[src/rtl/string_matcher.sv]
// Shift-and (bitap) match engine with a match-event FIFO and AXI-Stream output.
// Optional match counter is built when STRING_MATCHER_MATCH_COUNT_EN is defined.
module string_matcher #(
  parameter int unsigned FIFO_DEPTH = 4,
  parameter int unsigned POS_WIDTH  = 16
) (
  input  logic                 aclk,
  input  logic                 aresetn,
  input  logic                 s_axis_tvalid,
  input  logic [7:0]           s_axis_tdata,
  input  logic                 s_axis_tuser,
  input  logic [2:0]           pattern_last,
  output logic                 m_axis_tvalid,
  input  logic                 m_axis_tready,
  output logic [POS_WIDTH-1:0] m_axis_tdata,
  output logic                 overflow,
  output logic [15:0]          match_count
);

  localparam int unsigned PtrW = (FIFO_DEPTH > 1) ? $clog2(FIFO_DEPTH) : 1;
  localparam int unsigned CntW = PtrW + 1;
  localparam logic [CntW-1:0] CntFull = CntW'(FIFO_DEPTH);

  // Match state and string position
  logic [7:0]           d_q, d_d;
  logic [POS_WIDTH-1:0] pos_q, pos_d;
  logic                 hit;

  // Pending event register between detection and FIFO write
  logic                 pend_q, pend_d;
  logic [POS_WIDTH-1:0] pend_pos_q, pend_pos_d;

  // FIFO state
  logic [POS_WIDTH-1:0] mem_q [FIFO_DEPTH];
  logic [PtrW-1:0]      wr_ptr_q, wr_ptr_d;
  logic [PtrW-1:0]      rd_ptr_q, rd_ptr_d;
  logic [CntW-1:0]      cnt_q, cnt_d;
  logic                 overflow_q, overflow_d;
  logic                 full, push, pop, drop;

  always_comb begin
    d_d   = d_q;
    pos_d = pos_q;
    hit   = 1'b0;
    if (s_axis_tvalid) begin
      if (s_axis_tuser) begin
        d_d   = s_axis_tdata & 8'h01;
        pos_d = '0;
      end else begin
        d_d   = ((d_q << 1) | 8'h01) & s_axis_tdata;
        pos_d = pos_q + POS_WIDTH'(1);
      end
      hit = d_d[pattern_last];
    end
    pend_d     = hit;
    pend_pos_d = hit ? pos_d : pend_pos_q;
  end

  always_comb begin
    full       = (cnt_q == CntFull);
    pop        = (cnt_q != '0) && m_axis_tready;
    // A simultaneous pop frees the slot the pending write needs.
    push       = pend_q && (!full || pop);
    drop       = pend_q && full && !pop;
    wr_ptr_d   = push ? wr_ptr_q + PtrW'(1) : wr_ptr_q;
    rd_ptr_d   = pop ? rd_ptr_q + PtrW'(1) : rd_ptr_q;
    cnt_d      = cnt_q;
    unique case ({push, pop})
      2'b10:   cnt_d = cnt_q + CntW'(1);
      2'b01:   cnt_d = cnt_q - CntW'(1);
      default: cnt_d = cnt_q;
    endcase
    overflow_d = overflow_q | drop;
  end

  always_ff @(posedge aclk) begin
    if (!aresetn) begin
      d_q        <= '0;
      pos_q      <= '0;
      pend_q     <= 1'b0;
      pend_pos_q <= '0;
      wr_ptr_q   <= '0;
      rd_ptr_q   <= '0;
      cnt_q      <= '0;
      overflow_q <= 1'b0;
    end else begin
      d_q        <= d_d;
      pos_q      <= pos_d;
      pend_q     <= pend_d;
      pend_pos_q <= pend_pos_d;
      wr_ptr_q   <= wr_ptr_d;
      rd_ptr_q   <= rd_ptr_d;
      cnt_q      <= cnt_d;
      overflow_q <= overflow_d;
    end
  end

  always_ff @(posedge aclk) begin
    if (!aresetn) begin
      for (int i = 0; i < int'(FIFO_DEPTH); i++) begin
        mem_q[i] <= '0;
      end
    end else if (push) begin
      mem_q[wr_ptr_q] <= pend_pos_q;
    end
  end

  assign m_axis_tvalid = (cnt_q != '0);
  assign m_axis_tdata  = mem_q[rd_ptr_q];
  assign overflow      = overflow_q;

`ifdef STRING_MATCHER_MATCH_COUNT_EN
  logic [15:0] match_cnt_q, match_cnt_d;

  // Counts detections, so events later dropped on overflow are included.
  always_comb begin
    match_cnt_d = match_cnt_q;
    if (hit && (match_cnt_q != 16'hFFFF)) begin
      match_cnt_d = match_cnt_q + 16'd1;
    end
  end

  always_ff @(posedge aclk) begin
    if (!aresetn) begin
      match_cnt_q <= '0;
    end else begin
      match_cnt_q <= match_cnt_d;
    end
  end

  assign match_count = match_cnt_q;
`else
  assign match_count = '0;
`endif

endmodule

[config.mk]
export PLATFORM = ihp-sg13g2
export DESIGN_NAME = string_matcher
export DESIGN_NICKNAME = d
export VERILOG_FILES = /design/src/rtl/string_matcher.sv
export SDC_FILE = /design/constraint.sdc
export NUM_CORES = 1
export LEC_CHECK = 0
export BUFFER_PORTS_ARGS = -buffer_cell sg13g2_buf_2
export CAP_MARGIN = 20
export CORE_MARGIN = 22
export CORE_UTILIZATION = 30
export DETAILED_ROUTE_END_ITERATION = 10
export PLACE_DENSITY = 0.44
export RECOVER_POWER = 25
export SLEW_MARGIN = 10
export SYNTH_ARGS = -nofsm -noshare
export SYNTH_HDL_FRONTEND = slang
export SYNTH_SLANG_ARGS = --single-unit
export TNS_END_PERCENT = 100
[constraint.sdc]
create_clock -name aclk -period 2.2 [get_ports aclk]
set_input_delay 0.33 -clock aclk [delete_from_list [all_inputs] [get_ports aclk]]
set_output_delay 0.33 -clock aclk [all_outputs]
set_load 0.05 [all_outputs]
[ihp-sg13g2_excerpts/config.mk]
# Excerpt of ihp-sg13g2/config.mk
# A value set with ?= is a default, which the design's own settings replace.
export DONT_USE_CELLS += \
sg13g2_lgcp_1 \
sg13g2_sighold \
sg13g2_slgcp_1 \
sg13g2_dfrbp_2
export IO_PLACER_V ?= Metal2
export IO_PLACER_H ?= Metal3
export MIN_ROUTING_LAYER    ?= Metal2
export MAX_ROUTING_LAYER    ?= Metal5
[ihp-sg13g2_excerpts/tech.lef]
# Excerpt of ihp-sg13g2/lef/sg13g2_tech.lef
LAYER Metal1
  TYPE ROUTING ;
  DIRECTION HORIZONTAL ;
  PITCH 0.42 ;
  WIDTH 0.16 ;
END Metal1
LAYER Metal2
  TYPE ROUTING ;
  DIRECTION VERTICAL ;
  PITCH 0.48 ;
  WIDTH 0.20 ;
END Metal2
LAYER Metal3
  TYPE ROUTING ;
  DIRECTION HORIZONTAL ;
  PITCH 0.42 ;
  WIDTH 0.20 ;
END Metal3
LAYER Metal4
  TYPE ROUTING ;
  DIRECTION VERTICAL ;
  PITCH 0.48 ;
  WIDTH 0.20 ;
END Metal4
LAYER Metal5
  TYPE ROUTING ;
  DIRECTION HORIZONTAL ;
  PITCH 0.42 ;
  WIDTH 0.20 ;
END Metal5
# Excerpt of ihp-sg13g2/lef/sg13g2_stdcell.lef
SITE CoreSite
  CLASS CORE ;
  SIZE 0.48 BY 3.78 ;
END CoreSite
[ihp-sg13g2_excerpts/setRC.tcl]
# Excerpt of ihp-sg13g2/setRC.tcl
# kohm/um and pF/um, for estimates until the routed wires are extracted.
set_layer_rc -layer Metal2 -resistance 2.53519E-03 -capacitance 1.69121E-04
set_layer_rc -layer Metal3 -resistance 1.54329E-03 -capacitance 1.82832E-04
set_layer_rc -layer Metal4 -resistance 6.31424E-04 -capacitance 1.66454E-04
set_layer_rc -layer Metal5 -resistance 6.84051E-04 -capacitance 8.57431E-05
set_wire_rc -signal -resistance 2.07259E-03 -capacitance 1.73072E-04
set_wire_rc -clock -resistance 2.48603E-03 -capacitance 1.44812E-04
[ihp-sg13g2_excerpts/cells.lib]
/* An excerpt, not the whole library; the values are those that the flow read. It holds, for a
   selection of cell families, the type with the most total area after synthesis of run 1. It also
   covers part of the worst setup path after synthesis of run 1. Delay tables are given for some
   arcs of that path, cut to the rows and columns near its slews and loads. Where several tables fit
   an arc's edges, the slowest sets its delay; tables that set no delay on this path are left out.
   Everything else is left out. */
/* ihp-sg13g2/lib/sg13g2_stdcell_typ_1p20V_25C.lib */
library (sg13g2_stdcell_typ_1p20V_25C) {
  delay_model : table_lookup;
  capacitive_load_unit (1,pf);
  leakage_power_unit : "1pW";
  time_unit : "1ns";
  voltage_unit : "1V";
  nom_temperature : 25;
  nom_voltage : 1.2;
  operating_conditions (sg13g2_stdcell_typ_1p20V_25C) {
    process : 1;
    temperature : 25;
    voltage : 1.2;
  }
  lu_table_template (TIMING_DELAY_7x7ds1) {
    variable_1 : input_net_transition;
    variable_2 : total_output_net_capacitance;
  }
  cell (sg13g2_a21o_1) {
    area : 12.7008;
    pin (X) {
      direction : "output";
      function : "((A1*A2)+B1)";
      max_capacitance : 0.3;
      timing () {
        related_pin : "A2";
        timing_sense : positive_unate;
        timing_type : combinational;
        when : "!B1";
        cell_fall (TIMING_DELAY_7x7ds1) {
          index_1 ("0.0186, 0.0966");
          index_2 ("0.001, 0.0234");
          values ( \
            "0.100553, 0.165033", \
            "0.131804, 0.196942" \
          );
        }
      }
    }
    pin (A1) {
      direction : "input";
      capacitance : 0.00271758;
    }
    pin (A2) {
      direction : "input";
      capacitance : 0.00280734;
    }
    pin (B1) {
      direction : "input";
      capacitance : 0.00263163;
    }
  }
  cell (sg13g2_and2_1) {
    area : 9.072;
    cell_leakage_power : 137.61;
    pin (X) {
      direction : "output";
      function : "(A*B)";
      max_capacitance : 0.3;
      timing () {
        related_pin : "B";
        timing_sense : positive_unate;
        timing_type : combinational;
        cell_rise (TIMING_DELAY_7x7ds1) {
          index_1 ("0.0186, 0.0966");
          index_2 ("0.001, 0.0234, 0.039");
          values ( \
            "0.0708644, 0.139707, 0.183297", \
            "0.101782, 0.171414, 0.21506" \
          );
        }
      }
    }
    pin (A) {
      direction : "input";
      capacitance : 0.00254256;
    }
    pin (B) {
      direction : "input";
      capacitance : 0.00253612;
    }
  }
  cell (sg13g2_buf_4) {
    area : 14.5152;
    pin (X) {
      direction : "output";
      function : "A";
      max_capacitance : 1.2;
      timing () {
        related_pin : "A";
        timing_sense : positive_unate;
        timing_type : combinational;
        cell_rise (TIMING_DELAY_7x7ds1) {
          index_1 ("0.0186, 0.0966");
          index_2 ("0.001, 0.0936");
          values ( \
            "0.0708627, 0.146472", \
            "0.112562, 0.189354" \
          );
        }
      }
    }
    pin (A) {
      direction : "input";
      capacitance : 0.00370215;
    }
  }
  cell (sg13g2_dfrbpq_1) {
    area : 48.9888;
    cell_leakage_power : 510.516;
    pin (Q) {
      direction : "output";
      function : "IQ";
      max_capacitance : 0.3;
    }
    pin (CLK) {
      direction : "input";
      capacitance : 0.00276968;
    }
    pin (D) {
      direction : "input";
      capacitance : 0.00141962;
    }
    pin (RESET_B) {
      direction : "input";
      capacitance : 0.00508666;
    }
    ff (IQ,IQN) {
      clear : "RESET_B'";
      clocked_on : "CLK";
      next_state : "D";
    }
  }
  cell (sg13g2_mux2_1) {
    area : 18.144;
    cell_leakage_power : 246.339;
    pin (X) {
      direction : "output";
      function : "(!S*A0)+(S*A1)";
      max_capacitance : 0.3;
      timing () {
        related_pin : "S";
        timing_sense : negative_unate;
        timing_type : combinational;
        when : "(A0 * !A1)";
        cell_rise (TIMING_DELAY_7x7ds1) {
          index_1 ("0.0186, 0.0966");
          index_2 ("0.001, 0.0234");
          values ( \
            "0.115562, 0.184804", \
            "0.148863, 0.218209" \
          );
        }
      }
    }
    pin (A0) {
      direction : "input";
      capacitance : 0.00278055;
    }
    pin (A1) {
      direction : "input";
      capacitance : 0.00288461;
    }
    pin (S) {
      direction : "input";
      capacitance : 0.00505031;
    }
  }
  cell (sg13g2_nor2b_2) {
    area : 12.7008;
    pin (Y) {
      direction : "output";
      function : "!(A+!B_N)";
      max_capacitance : 0.6;
      timing () {
        related_pin : "A";
        timing_sense : negative_unate;
        timing_type : combinational;
        cell_fall (TIMING_DELAY_7x7ds1) {
          index_1 ("0.0186, 0.0966");
          index_2 ("0.001, 0.0468");
          values ( \
            "0.0200522, 0.0762119", \
            "0.0392955, 0.122412" \
          );
        }
      }
    }
    pin (A) {
      direction : "input";
      capacitance : 0.00567165;
    }
    pin (B_N) {
      direction : "input";
      capacitance : 0.00268047;
    }
  }
  cell (sg13g2_or4_1) {
    area : 14.5152;
    pin (X) {
      direction : "output";
      function : "(A+B+C+D)";
      max_capacitance : 0.3;
      timing () {
        related_pin : "D";
        timing_sense : positive_unate;
        timing_type : combinational;
        cell_fall (TIMING_DELAY_7x7ds1) {
          index_1 ("0.0186, 0.0966");
          index_2 ("0.001, 0.0234");
          values ( \
            "0.140717, 0.227439", \
            "0.166576, 0.253652" \
          );
        }
      }
    }
    pin (A) {
      direction : "input";
      capacitance : 0.00258785;
    }
    pin (B) {
      direction : "input";
      capacitance : 0.00249715;
    }
    pin (C) {
      direction : "input";
      capacitance : 0.00246439;
    }
    pin (D) {
      direction : "input";
      capacitance : 0.00238229;
    }
  }
}
== Word level (Yosys, flattened, before mapping) ==
Memories as Yosys holds them, arrays and structs flattened. A register that Yosys moved wholly into a read port is not among the register bits.
Index checks and enable logic that the tools add are counted.

* $add $sub $neg: 5
* Multiply operators: 0
* Divide/modulo/power cells: 0
* $lt $le $gt $ge: 1
* Equal/unequal tests: 3
* Shift operators: 0
* Mux-type cells: 17
* Bitwise logic cells: 2
* Reduce and logical (&&, ||, !) cells: 10

{| class="wikitable"
|+ Operators with widths
! kind !! number
|-
| $mux 16 || 3
|-
| $add 16x1->16 const B || 1
|-
| $mux 8 || 2
|-
| $reduce_or 16->1 || 1
|-
| $and 8x8->8 || 1
|-
| $mux 1 || 7
|-
| $mux 2 || 3
|-
| $pmux 3 s2 || 1
|-
| $add 2x1->2 const B || 2
|-
| $logic_and 1x1->1 || 4
|-
| $lt 3x4->1 const B || 1
|-
| $add 3x1->3 const B || 1
|-
| $bmux 1 s3 || 1
|-
| $eq 3x3->1 const B || 1
|-
| $reduce_bool 3->1 || 1
|-
| $sub 3x1->3 const B || 1
|-
| $eq 2x1->1 const B || 1
|-
| $eq 2x2->1 const B || 1
|-
| $logic_not 1->1 || 2
|-
| $reduce_bool 2->1 || 1
|-
| $logic_or 1x1->1 || 1
|-
| $or 1x1->1 || 1
|}

* Flip-flop bits (word level): 48
* Latch bits: 0
* RAM bits: 64
* Bits in read-only memories: 0
* Bits of input ports: 16
* Logic and storage cells: 47
* Memories kept: 1

{| class="wikitable"
|+ Memories
! memory !! depth !! width !! rd ports !! clocked after Yosys merged registers in !! write ports !! RTL line !! RTL
|-
| mem_q || 4 || 16 || 1 || 1 || 4 || 34 || <nowiki>logic [POS_WIDTH-1:0] mem_q [FIFO_DEPTH];</nowiki>
|}

== Depth between registers and ports, before layout ==
Gate-level depths: netlist of run 1.

* Depth after elaboration: 9
* Mapped depth: 9
* Mapped depth without buffers: 5

== Worst setup path after synthesis of run 1 ==
Ideal clock, no wire load.

* Path type: input-to-reg
* Start: in m_axis_tready
* End: mem mem_q[0][10]
* Setup time: 0.117 ns
* Arrival time: 1.191 ns
* Required time: 2.083 ns
* Setup slack: 0.893 ns
* Stages: 9
* Buffers on the path: 4
* Path through: buf_4 -> nor2b_2 -> a21o_1 -> buf_4 -> or4_1 -> buf_8 -> buf_16 -> mux2_1 -> and2_1

{| class="wikitable"
|+ RTL lines
! item !! RTL line !! RTL
|-
| from (decl) || 14 || <nowiki>input logic m_axis_tready,</nowiki>
|-
| to (decl) || 34 ||
|}

== Use of the excerpt's cells after synthesis of run 1 ==
{| class="wikitable"
|+ Cells by type
! library cell !! number !! area of all instances (um^2)
|-
| dfrbpq_1 || 114 || 5,584.7
|-
| mux2_1 || 58 || 1,052.4
|-
| and2_1 || 59 || 535.2
|-
| buf_4 || 12 || 174.2
|-
| or4_1 || 1 || 14.5
|-
| a21o_1 || 1 || 12.7
|-
| nor2b_2 || 1 || 12.7
|-
| types not in the excerpt (29) || 289 || 3,187.9
|-
| total || 535 || 10,574.3
|}

== Worst setup path after synthesis of run 1, arc by arc ==
Ideal clock, no wire load.

* Path type: input-to-reg
* Input arrival: 0.3300 ns

{| class="wikitable"
|+ Arcs
! library cell !! timing arc !! transitions !! slew at the input (ns) !! fanout !! load capacitance (pF) !! cell delay (ns)
|-
| buf_4 || A->X || rise->rise || 0.0000 || 8 || 0.0264 || 0.0815
|-
| nor2b_2 || A->Y || rise->fall || 0.0426 || 3 || 0.0086 || 0.0367
|-
| a21o_1 || A2->X || fall->fall || 0.0313 || 1 || 0.0036 || 0.1130
|-
| buf_4 || A->X || fall->fall || 0.0293 || 4 || 0.0163 || 0.0782
|-
| or4_1 || D->X || fall->fall || 0.0279 || 1 || 0.0084 || 0.1725
|-
| buf_8 || A->X || fall->fall || 0.0594 || 7 || 0.0468 || 0.0988
|-
| buf_16 || A->X || fall->fall || 0.0341 || 10 || 0.0500 || 0.0792
|-
| mux2_1 || S->X || fall->rise || 0.0258 || 1 || 0.0026 || 0.1235
|-
| and2_1 || B->X || rise->rise || 0.0310 || 1 || 0.0014 || 0.0770
|}

* Arrival time: 1.1905 ns
* Required time: 2.0832 ns
* Setup slack: 0.8926 ns

==> summary by stage, run 1 <==
STA
Based on the critical path, the design can be clocked at up to 0.5858 GHz. The number of setup violations in the final report is 0. For the finished layout, the period the worst path requires is 1707 ps. The max-fanout violation count is 1. At the pin with the least slew margin, the transition time is 503.9 ps. In the finished design, the share of the clock period the worst path needs comes to 77.59%. The total count of hold-check failures in the final report was 0.

The final count of pins violating max slew is 0. The worst pin sits at a relative slew slack of 79.90%. Setup repair after global routing left no endpoint under its margin.

In the final timing run, aggregate negative setup slack is 0 ps. The maximum clock skew at final layout is 6.068 ps.

Synth
Sorting the synthesized cells by how often they occur yields sg13g2_dfrbpq_1 (114), sg13g2_and2_1 (59), sg13g2_mux2_1 (58). The most common flop cell mapped by yosys is sg13g2_dfrbpq_1. The most common cell in the synthesized netlist is sg13g2_dfrbpq_1.

The synthesized design contains 114 register bits. Of the synthesized area, sequential elements account for 52.81%. Ranked by total cell area, the synthesized netlist is headed by sg13g2_dfrbpq_1 (53%), sg13g2_mux2_1 (10%), sg13g2_mux4_1 (6.1%), sg13g2_and2_1 (5.1%), sg13g2_a21oi_1 (3.3%).

A synthesized cell averages 19.77 sq um. The biggest area contributor in the post-synthesis netlist is sg13g2_dfrbpq_1. The count of warnings emitted by yosys is 1. The cell count after synthesis came out at 535. The number of unique standard cell types used by synthesis is 36. The total standard cell area after synthesis is 0.01057 sq mm. The synthesized design devotes to its leading area cell type 52.81% of total area.

Power
Cell internal power was estimated by the tool at 5.025 mW. In this run the power density over the cells is 462.5 mW/mm^2. The share of total power dissipated in the clock network is 50.6%. For this design the total switching power over the nets is 968.3 uW. Of the total power, combinational logic draws 2.3%.

The net switching share of the total power is 16.15%. Of the total power, registers draw 47.0%. The completed layout was analyzed and its total power is 5.995 mW. The worst-case IR drop observed on VDD is 4078 uV. The leakage power of the design is 1423 nW.

Clocking
The CTS tree is built. The number of gates resized after CTS is 0. For this design, the sink count on the clock tree is 114. The CTS H-tree depth is 5. At the later pin of the worst-skew pair, clock insertion delay measures 370 ps.

The buffer type at the clock tree root is sg13g2_buf_8. In this run, CTS created clock tree buffers numbering 49. After clock tree synthesis, the clock-pin slew on the worst setup and hold paths is 20 ps. The buffer depth of the longest clock path is 3. The number of hold buffers added after cts is 0. The post-CTS setup buffer count is 0.

Global routing
The global-route wire length before repair is 29890 um. The pin count of the biggest net entering global routing is 17. Global routing used 4.904% of the available tracks. Summed over all layers, the global routing overflow is 0. The number of global-route vias before repair is 4400. The number of antenna violations at the first check in global routing was 0.

Run status
The checks that failed: max-fanout violations. The flow ran to the end, but the final reports show violations.

Detailed routing
The detailed-router iteration count before antenna repair is 4. The iteration-0 DRC count of the detailed router is 92. The detail route stage leaves a number of antenna-violating nets equal to 0.

Dividing the detail-routed wire length by the instance count gives 25.78 um. Summed over all nets, wire length on Metal4 after detailed routing comes to 69 um. The detailed router put a total of 10280 um of wire on Metal2. The vias after detailed routing is 3997. Using the TritonRoute via totals, the vias-per-cell ratio works out to 5.431.

In the detailed route, the total length drawn on Metal3 is 8628 um. After detailed routing, the number of remaining DRC violations is 0. The total routed wirelength is 18980 um. The detailed router used layers up to and including Metal4.

Worst setup path
For the worst setup path, the data required time is 1870 ps. STA puts the critical path data arrival time at 1380 ps. The nature of the critical path startpoint is a flop.

Of all nets on the critical path, the largest fanout is 7. The setup slack of the most critical reg-to-reg path is 690 ps. The worst reg2reg path depth is 6. The endpoint kind of the worst setup timing path is an output pin. The worst setup path category is flop to output pin.

Min path
The tightest min-delay check is of the input pin to flop type. The worst hold path passes through 3 cells.

Placed design
After detailed placement, the design holds a cell count of 673. Port buffering added 33 buffers. The congestion estimate from routability-driven global placement came to 0.4877. The HPWL after detailed placement is 14200 um.

Floorplanning
The count of pins on the block boundary is 50. The die is 231.7 um wide. The inserted tap cell count is 0.

From bottom edge to top edge, the die measures 231.7 um. In this run the core area contains 49 standard-cell rows. The standard cell core area is 0.03467 sq mm. The die covers 0.05371 sq mm. Once the floorplan was initialized, standard cells occupied 30.50% of the core.

Cells and area
The share of cells above drive strength 1 is 11.68%. Excluding fillers, the count of instances in the completed layout stands at 736. The repair_antennas step left the layout with diodes totalling 0. The net count of the finished layout is 740.

Relative to the synthesized area, the layout overhead comes to 22.58%.

Flow run
The total of max-cap violations is 0.
through the flow:
stage	hold WS [ps]	setup slack (ps)	utilization [%]	instance area (sq um)
6_report	157.9	492.9	37.38	12960
5_1_grt	151.4	404.8	37.38	12960
4_1_cts	127.9	449.7	37.42	12970
3_5_place_dp	289.2	471.5	32.86	11390
3_3_place_gp	286.9	481.2	32.86	11390
2_1_floorplan	272.9	892.6	-	11500
cell usage in the layout, fill, tap and decap left out, drive strengths merged:
cell and instances:
a21o 1, a21oi 39, a22oi 1, and2 59, and3 1, and4 2, buf 119, dfrbpq 114
inv 24, mux2 58, mux4 17, nand2 45, nand2b 13, nand3 29, nand3b 6, nand4 4
nor2 30, nor2b 5, nor3 6, nor4 4, o21ai 8, or2 3, or3 1, or4 1
tiehi 114, tielo 16, xnor2 10, xor2 6
worst paths after layout:
path | startpoint | endpoint
max | flop | m_axis_tdata[9]
min | s_axis_tdata[0] | d_q[0]
max reg2reg | cnt_q[2] | mem_q[3][4]
min reg2reg | overflow | overflow
power groups by stage:
| stage | combinational (mW) | sequential (mW) | clock (mW) |
|---|---|---|---|
| floorplan | 0.124 | 2.84 | 0 |
| global placement | 0.137 | 2.84 | 0 |
| detailed placement | 0.137 | 2.84 | 0 |
| CTS | 0.137 | 2.82 | 3.07 |
| global route | 0.155 | 2.82 | 3.19 |
| finish | 0.139 | 2.82 | 3.04 |
cell type report:
type                       instances  area (sq um)
multi-input combinational        349          4224
clock buffer                      49          1504
clock inverter                    14         76.20
fill                            2188         21710
tie                              130         943.5
timing repair buffer              70         575.2
inverter                          10         54.43
sequential                       114          5585
worst max-delay path, cell delays in order (launching register included):
cell	delay (ps)
sg13g2_dfrbpq_1	300
sg13g2_buf_2	260
sg13g2_mux4_1	290
sg13g2_buf_2	150
layer usage:
| metal | global-route usage, % | vias up |
|---|---|---|
| Metal1 | - | 2184 |
| Metal2 | 11.89 | 1792 |
| Metal3 | 8.128 | 21 |
| Metal4 | 0 | 0 |
| Metal5 | 0 | - |
sequential cells by signal, summed over array words and instances, names as in the netlist, named ones only:
signal and count:
cnt_q 3, d_q 7, mem_q 64, overflow 1, pend_pos_q 16, pend_q 1
pos_q 16, rd_ptr_q 2, wr_ptr_q 2
cells by family (layout without fill, tap and decap cells):
kind of cell           Yosys count  count (layout)  share of synthesized area [%]
AND/OR/NAND/NOR                209             209                          17.48
flip-flops                     114             114                          52.81
multiplexers                    75              75                          16.08
buffers and inverters           70             143                          7.035
AO/OA/AOI/OAI                   49              49                          4.255
XOR/XNOR                        16              16                          2.196
other                            2             130                         0.1373
(Power assumes the default switching activity.)
==> run 2: changes to the inputs <==
- PLACE_DENSITY: 0.44 -> 0.46
- clock period: 2.2 -> 1.39 ns (I/O delays scaled with it)
==> summary by stage, run 2 (same netlist as run 1, synthesis figures left out) <==
Run status
The run finished, with violations left. The final reports fail on max-fanout violations.

Min path
The origin of the worst min-delay path is s_axis_tdata[0]. The path class of the tightest hold or removal check is input pin to flop.

Power
The total power divided by cell area is 714.5 mW/mm^2. For this design the total switching power over the nets is 1.501 mW. Per report_power, the combinational group accounts for 2.4% of the total.

The worst vdd rail ir drop is 11420 uV. The internal power of the cells is 7.958 mW. The power share of the clock group is 50.4%. The net switching share of the total power is 15.87%. The analysis attributes to cell leakage a power of 1413 nW. The register share of total power is 47.2%. The overall power consumption is 9.461 mW.

Cells and area
The net count of the finished layout is 757. The area overhead of the layout relative to synthesis is 25.22%. The flip-flop count of the largest register, all copies and words added is 64. Of the cells placed in the final design, the portion with a size suffix greater than 1 is 13.55%. The commonest non-fill, non-tap cell in the layout is sg13g2_tiehi. The largest registers in the layout are mem_q: 64 flops, pend_pos_q: 16 flops, pos_q: 16 flops. The register with the most flip-flops is mem_q. The top cell types in the final layout, fill and taps aside, are sg13g2_tiehi (114), sg13g2_dfrbpq_1 (112), sg13g2_and2_1 (59). 0 antenna diodes ended up in the layout. The final cell area excluding filler cells is 0.01324 sq mm.

Global routing
The global-route wire length before repair is 29900 um. The number of antenna violations at the first check in global routing came to 0. The pin count of the biggest net entering global routing is 17. The number of global-route vias before repair is 4437. After global routing the overflow that remains totals 0.

Global routing used 4.863% of the available tracks across all layers.

Worst setup path
Of all nets on the critical path, the largest fanout is 4. The worst register-to-register path begins at pos_q[1]. The setup path with the least slack is of type flop to output pin. For the worst setup path, the data required time is 1180 ps. The worst setup path is captured at an output pin. The endpoint arrival time on the critical path is 1130 ps. The nature of the critical path startpoint is a flop.

The setup check on the worst reg-to-reg path leaves a slack of 130 ps.

STA
The total count of hold-check failures in the final report came to 0. Setup violations remaining at the end of the flow were counted as 0. Setup repair after global routing could not meet its margin everywhere.

The final count of pins violating max slew came to 0. On the final layout, the worst clock skew is 5.221 ps. The slew at the pin closest to its max-slew limit is 264.8 ps. The achievable clock frequency is 0.7476 GHz. For the finished layout, the period the worst path requires is 1338 ps. The max-fanout violation count is 1. The worst pin sits at a relative slew slack of 89.44%.

In the finished design, the share of the clock period the worst path needs comes to 96.23%.

Floorplanning
The floorplan has 49 rows. The die covers 0.05371 sq mm. The die span in y is 231.7 um. The floorplan step defined a core boundary enclosing 0.03467 sq mm. The flow inserted 0 tap cells. The die boundary width is 231.7 um. For this design the top-level I/O count stands at 50. For this configuration, the core starts out at a cell density of 30.50%.

Placed design
The congestion estimate from routability-driven global placement came to 0.4846. The placed standard-cell area is 0.01157 sq mm. Port buffering added 33 buffers. After legalization and detailed placement, the total HPWL measured 14090 um.

Clocking
The CTS tree is built. TritonCTS created 49 clock buffers. The H-tree was split into 5 levels.

The buffer depth of the longest clock path is 3. CTS saw 114 sinks. After clock tree synthesis, the flow added hold-fix buffers numbering 0.

The clock latency reported for the late side of the worst-skew pair is 360 ps. The clock-pin slew of the registers on the worst-case setup and hold paths is 20 ps. In this run the clock root is driven by a sg13g2_buf_8.

Detailed routing
The residual DRC count is 0. The vias after detailed routing is 4082. Summed over all layers, the routed wires come to 18570 um.

For this run, the detailed router's first-pass iteration total came to 4. The iteration-0 DRC count of the detailed router is 103. The count of nets left with antenna violations once routing finished came out at 0. Dividing the detail-routed wire length by the instance count gives 24.67 um.

The ratio of routed vias to standard cells is 5.421.

Flow run
Max-cap violations in this run came to 0.
-- run 2: cell count changes in the layout (fill, tap and decap cells not counted), sizes merged --
cell  before  now
buf      119  136
-- run 2: final timing paths --
check | to | cells past startpoint
min reg2reg | overflow | 2
min | d_q[0] | 3
max reg2reg | pend_pos_q[15] | 6
max | m_axis_tdata[2] | 3
-- run 2: critical path, cell delays in order, from the launching register on --
cell	delay, ps
sg13g2_dfrbpq_2	230
sg13g2_buf_2	140
sg13g2_mux4_1	240
sg13g2_buf_2	140
-- run 2: power groups by stage --
stage	clock, mW	sequential, mW	combinational (mW)
finish	4.77	4.46	0.227
global route	5.04	4.46	0.253
CTS	4.84	4.46	0.223
detailed placement	0	4.50	0.222
global placement	0	4.50	0.221
floorplan	0	4.49	0.196
-- run 2: stage by stage --
| step | hold WS, ps | cells | worst slack [ps] | utilization [%] | TNS [ps] |
|---|---|---|---|---|---|
| CTS | 10.72 | 753 | 10.17 | 37.98 | 0 |
| detailed placement | 289.9 | 689 | 100.8 | 33.37 | 0 |
| global placement | 286.7 | 689 | 117.7 | 33.37 | 0 |
| global route | 5.031 | 753 | -18.99 | 38.19 | -147.8 |
| floorplan | 272.9 | 663 | 204.1 | - | 0 |
| finish | 33.52 | 753 | 52.43 | 38.19 | 0 |
-- run 2: metal layers --
metal,vias up,part of all wire (%),track usage (%),routed length [um]
Metal3,48,45,8.040,8428
Metal2,1816,54,11.81,10020
Metal4,4,0.64,0,119
Metal5,-,0.022,0,4
Metal1,2214,-,-,-
-- run 2: layout make-up --
| cell class | instances | area [sq um] |
|---|---|---|
| clock inverters | 14 | 76.20 |
| tie cells | 130 | 943.5 |
| fillers | 2174 | 21430 |
| multi-input cells | 349 | 4228 |
| flip-flops and latches | 114 | 5588 |
| inverters | 10 | 54.43 |
| clock buffers | 49 | 1504 |
| repair buffers | 87 | 847.3 |
-- run 2: repair_timing --
action / in CTS / in global routing
resized for setup: 3 / 12
setup buffers: 1 / 0
setup endpoints to repair: 13 / 12
==> run 3: changes to the inputs <==
- BUFFER_PORTS_ARGS: -buffer_cell sg13g2_buf_2 -> default
- DONT_BUFFER_PORTS: default -> 1
- PLACE_DENSITY: 0.46 -> 0.44
==> summary by stage, run 3 (same netlist as run 1, synthesis figures left out) <==
Run status
The flow ran to the end, but the final reports show violations. The final reports fail on max-fanout violations.

STA
Of the available clock period, the critical path in the final layout requires 96.50%. The worst max-slew margin expressed relative to the limit is 90.07%. Setup repair after global routing could not meet its margin everywhere.

The clock arrives with 11.25 ps of skew. After layout, the worst setup slack is 48.69 ps. The slew at the pin closest to its max-slew limit is 249.1 ps. For the finished layout, the period the worst path requires is 1341 ps.

The final count of pins violating max slew was 0. The total count of hold-check failures in the final report is 0. The number of setup violations in the final report is 0. In the final timing run, aggregate negative setup slack is 0 ps. The worst hold slack after final layout is 25.40 ps.

The achievable clock frequency is 0.7455 GHz. The max-fanout violation count is 1.

Power
Of the total power, combinational logic draws 2.2%. The analysis attributes to cell leakage a power of 1420 nW. IR analysis of the VDD net gives a maximum drop of 12310 uV.

Of the total power, the clock network draws 50.7%. Of the total power, the share spent switching nets is 16.05%. Total power for the finished layout comes to 9.475 mW. In this run the power density over the cells is 716.7 mW/mm^2. In this run the power spent charging and discharging nets is 1.521 mW. The internal power of the cells is 7.952 mW.

Of the total power, registers draw 47.1%.

Cells and area
Once layout is complete, the utilization of the core stands at 38.13%. The number of antenna cells inserted is 0. In the final layout, the share of cells above drive strength 1 is 10.66%. In the layout the commonest cells are sg13g2_tiehi (114), sg13g2_dfrbpq_1 (113), sg13g2_and2_1 (59). Fill cells in the final layout number 2163.

The net count of the finished layout is 736. The non-filler instance count after layout is 732. The commonest non-fill, non-tap cell in the layout is sg13g2_tiehi. From synthesis to final layout, the design area changed by 25.02%. The register with the most flip-flops in the layout has 64 of them.

Ranked by flip-flop count, first place goes to mem_q. The final cell area excluding filler cells is 0.01322 sq mm. The largest registers in the layout are mem_q: 64 flops, pend_pos_q: 16 flops, pos_q: 16 flops.

Clocking
Counting the buffers created by CTS gives 49. The buffer type at the clock tree root is sg13g2_buf_8. The buffer depth of the longest clock path is 3. The CTS H-tree depth is 5. The clock reaches the later pin of the worst-skew pair after 370 ps. TritonCTS built the clock tree. The clock-pin slew of the registers on the worst-case setup and hold paths is 20 ps. The clock net in this run drives a total of 114 sinks.

Worst setup path
STA puts the critical path data arrival time at 1130 ps. Along the worst path, the maximum fanout reaches 7. The nature of the critical path startpoint is a flop.

The slowest cell on the critical path is sg13g2_mux4_1. The top cell family by delay on the critical path is buffers and inverters. Together, buffers and inverters on the worst path number 3.

STA puts the critical path data required time at 1180 ps. The worst setup path is of the flop to output pin kind. The endpoint kind of the worst setup timing path is an output pin. The most common cell type on the critical path is sg13g2_buf_8. The signal on the critical path passes through buf_8, buf_16, mux4_1, buf_8. The delay of the slowest cell on the worst path is 280 ps.

Detailed routing
The number of routed nets with antenna violations is 0. In the routed design, unresolved DRC markers number 0. The ratio of routed vias to standard cells is 5.484. The iteration-0 DRC count of the detailed router is 116. The vias after detailed routing is 4014. After detailed routing, the average wire length per cell comes to 26.57 um. The first detailed-routing pass ran for 4 iterations. The routed design has 19450 um of wire.

Floorplanning
The initial core utilization is 30.50%. The initialized floorplan defines 49 standard-cell rows. During tapcell insertion the tool placed 0 well taps. The region available for standard cell placement spans 0.03467 sq mm.

The floorplan step defined a die boundary enclosing 0.05371 sq mm. In this run the count of I/O pins placed on the die edge is 50. Measured along the y axis, the die boundary spans 231.7 um. The die boundary width is 231.7 um.

Placed design
Buffers placed on the I/O ports in this run total 0. In this run the cell area measured after placement is 0.01142 sq mm. Once detailed placement completed, the half-perimeter wirelength came to 13560 um. The final weighted congestion in routability-driven placement is 0.4846. In this run, placement finished with an instance count of 656.

Before CTS, the worst setup slack after placement is 33.35 ps.

Global routing
The number of global-route vias before repair was 4297. Entering global routing, the biggest net connects 31 pins. For this run the aggregate overflow at the end of global routing stands at 0. The first global-routing pass estimated 29900 um of wire. The number of antenna violations at the first check in global routing was 0. Across every metal layer, demand over resource in global routing totals 4.922%.

Flow run
The total of max-cap violations is 0.

Min path
The worst hold path belongs to the class input pin to flop.
run 3: cell count changes in the layout (fill, tap and decap cells not counted), moves of 3 or more:
cell / change
sg13g2_buf_1: -3
sg13g2_buf_8: +11
sg13g2_buf_4: -8
sg13g2_dlygate4sd3_1: +6
sg13g2_buf_2: -27
run 3: worst paths after layout:
check,slack [ps],depth (start not counted),start,endpoint
max reg2reg,90,6,cnt_q[0],mem_q[0][15]
min,30,3,s_axis_tuser,pos_q[2]
min reg2reg,300,2,mem_q[1][4],mem_q[1][4]
max,50,4,flop,m_axis_tdata[12]
run 3: area by class of cell:
cell class,count,area (sq um),share of cell area [%]
Inverter,10,54.43,0.4117
Clock inverter,14,76.20,0.5764
Timing Repair Buffer,66,821.9,6.217
Clock buffer,49,1504,11.38
Tie cell,130,943.5,7.137
Multi-Input combinational cell,349,4233,32.02
Sequential cell,114,5587,42.26
run 3: per-layer routing:
| metal | track usage (%) | up-vias | wire length (um) |
|---|---|---|---|
| Metal5 | 0 | - | 0 |
| Metal4 | 0 | 0 | 70 |
| Metal3 | 8.267 | 24 | 9169 |
| Metal2 | 11.79 | 1823 | 10210 |
| Metal1 | - | 2167 | - |
run 3: what timing repair did:
| action | 4_1_cts | 5_1_grt |
|---|---|---|
| setup buffers | 0 | 5 |
| gates resized for setup | 5 | 2 |
| endpoints found under the hold margin | 21 | 0 |
| endpoints found under the setup margin | 12 | 25 |
| pin swaps | 0 | 0 |
| hold buffers | 6 | 0 |
run 3: power groups by stage:
| stage | sequential [mW] | combinational, mW | clock (mW) |
|---|---|---|---|
| floorplan | 4.49 | 0.196 | 0 |
| global placement | 4.50 | 0.181 | 0 |
| detailed placement | 4.50 | 0.182 | 0 |
| CTS | 4.46 | 0.199 | 4.88 |
| global route | 4.46 | 0.230 | 5.06 |
| finish | 4.46 | 0.207 | 4.81 |
run 3: worst min-delay path, stage by stage:
cell,delay [ps]
sg13g2_nor2b_1,20
sg13g2_a22oi_1,70
sg13g2_nor2_1,50
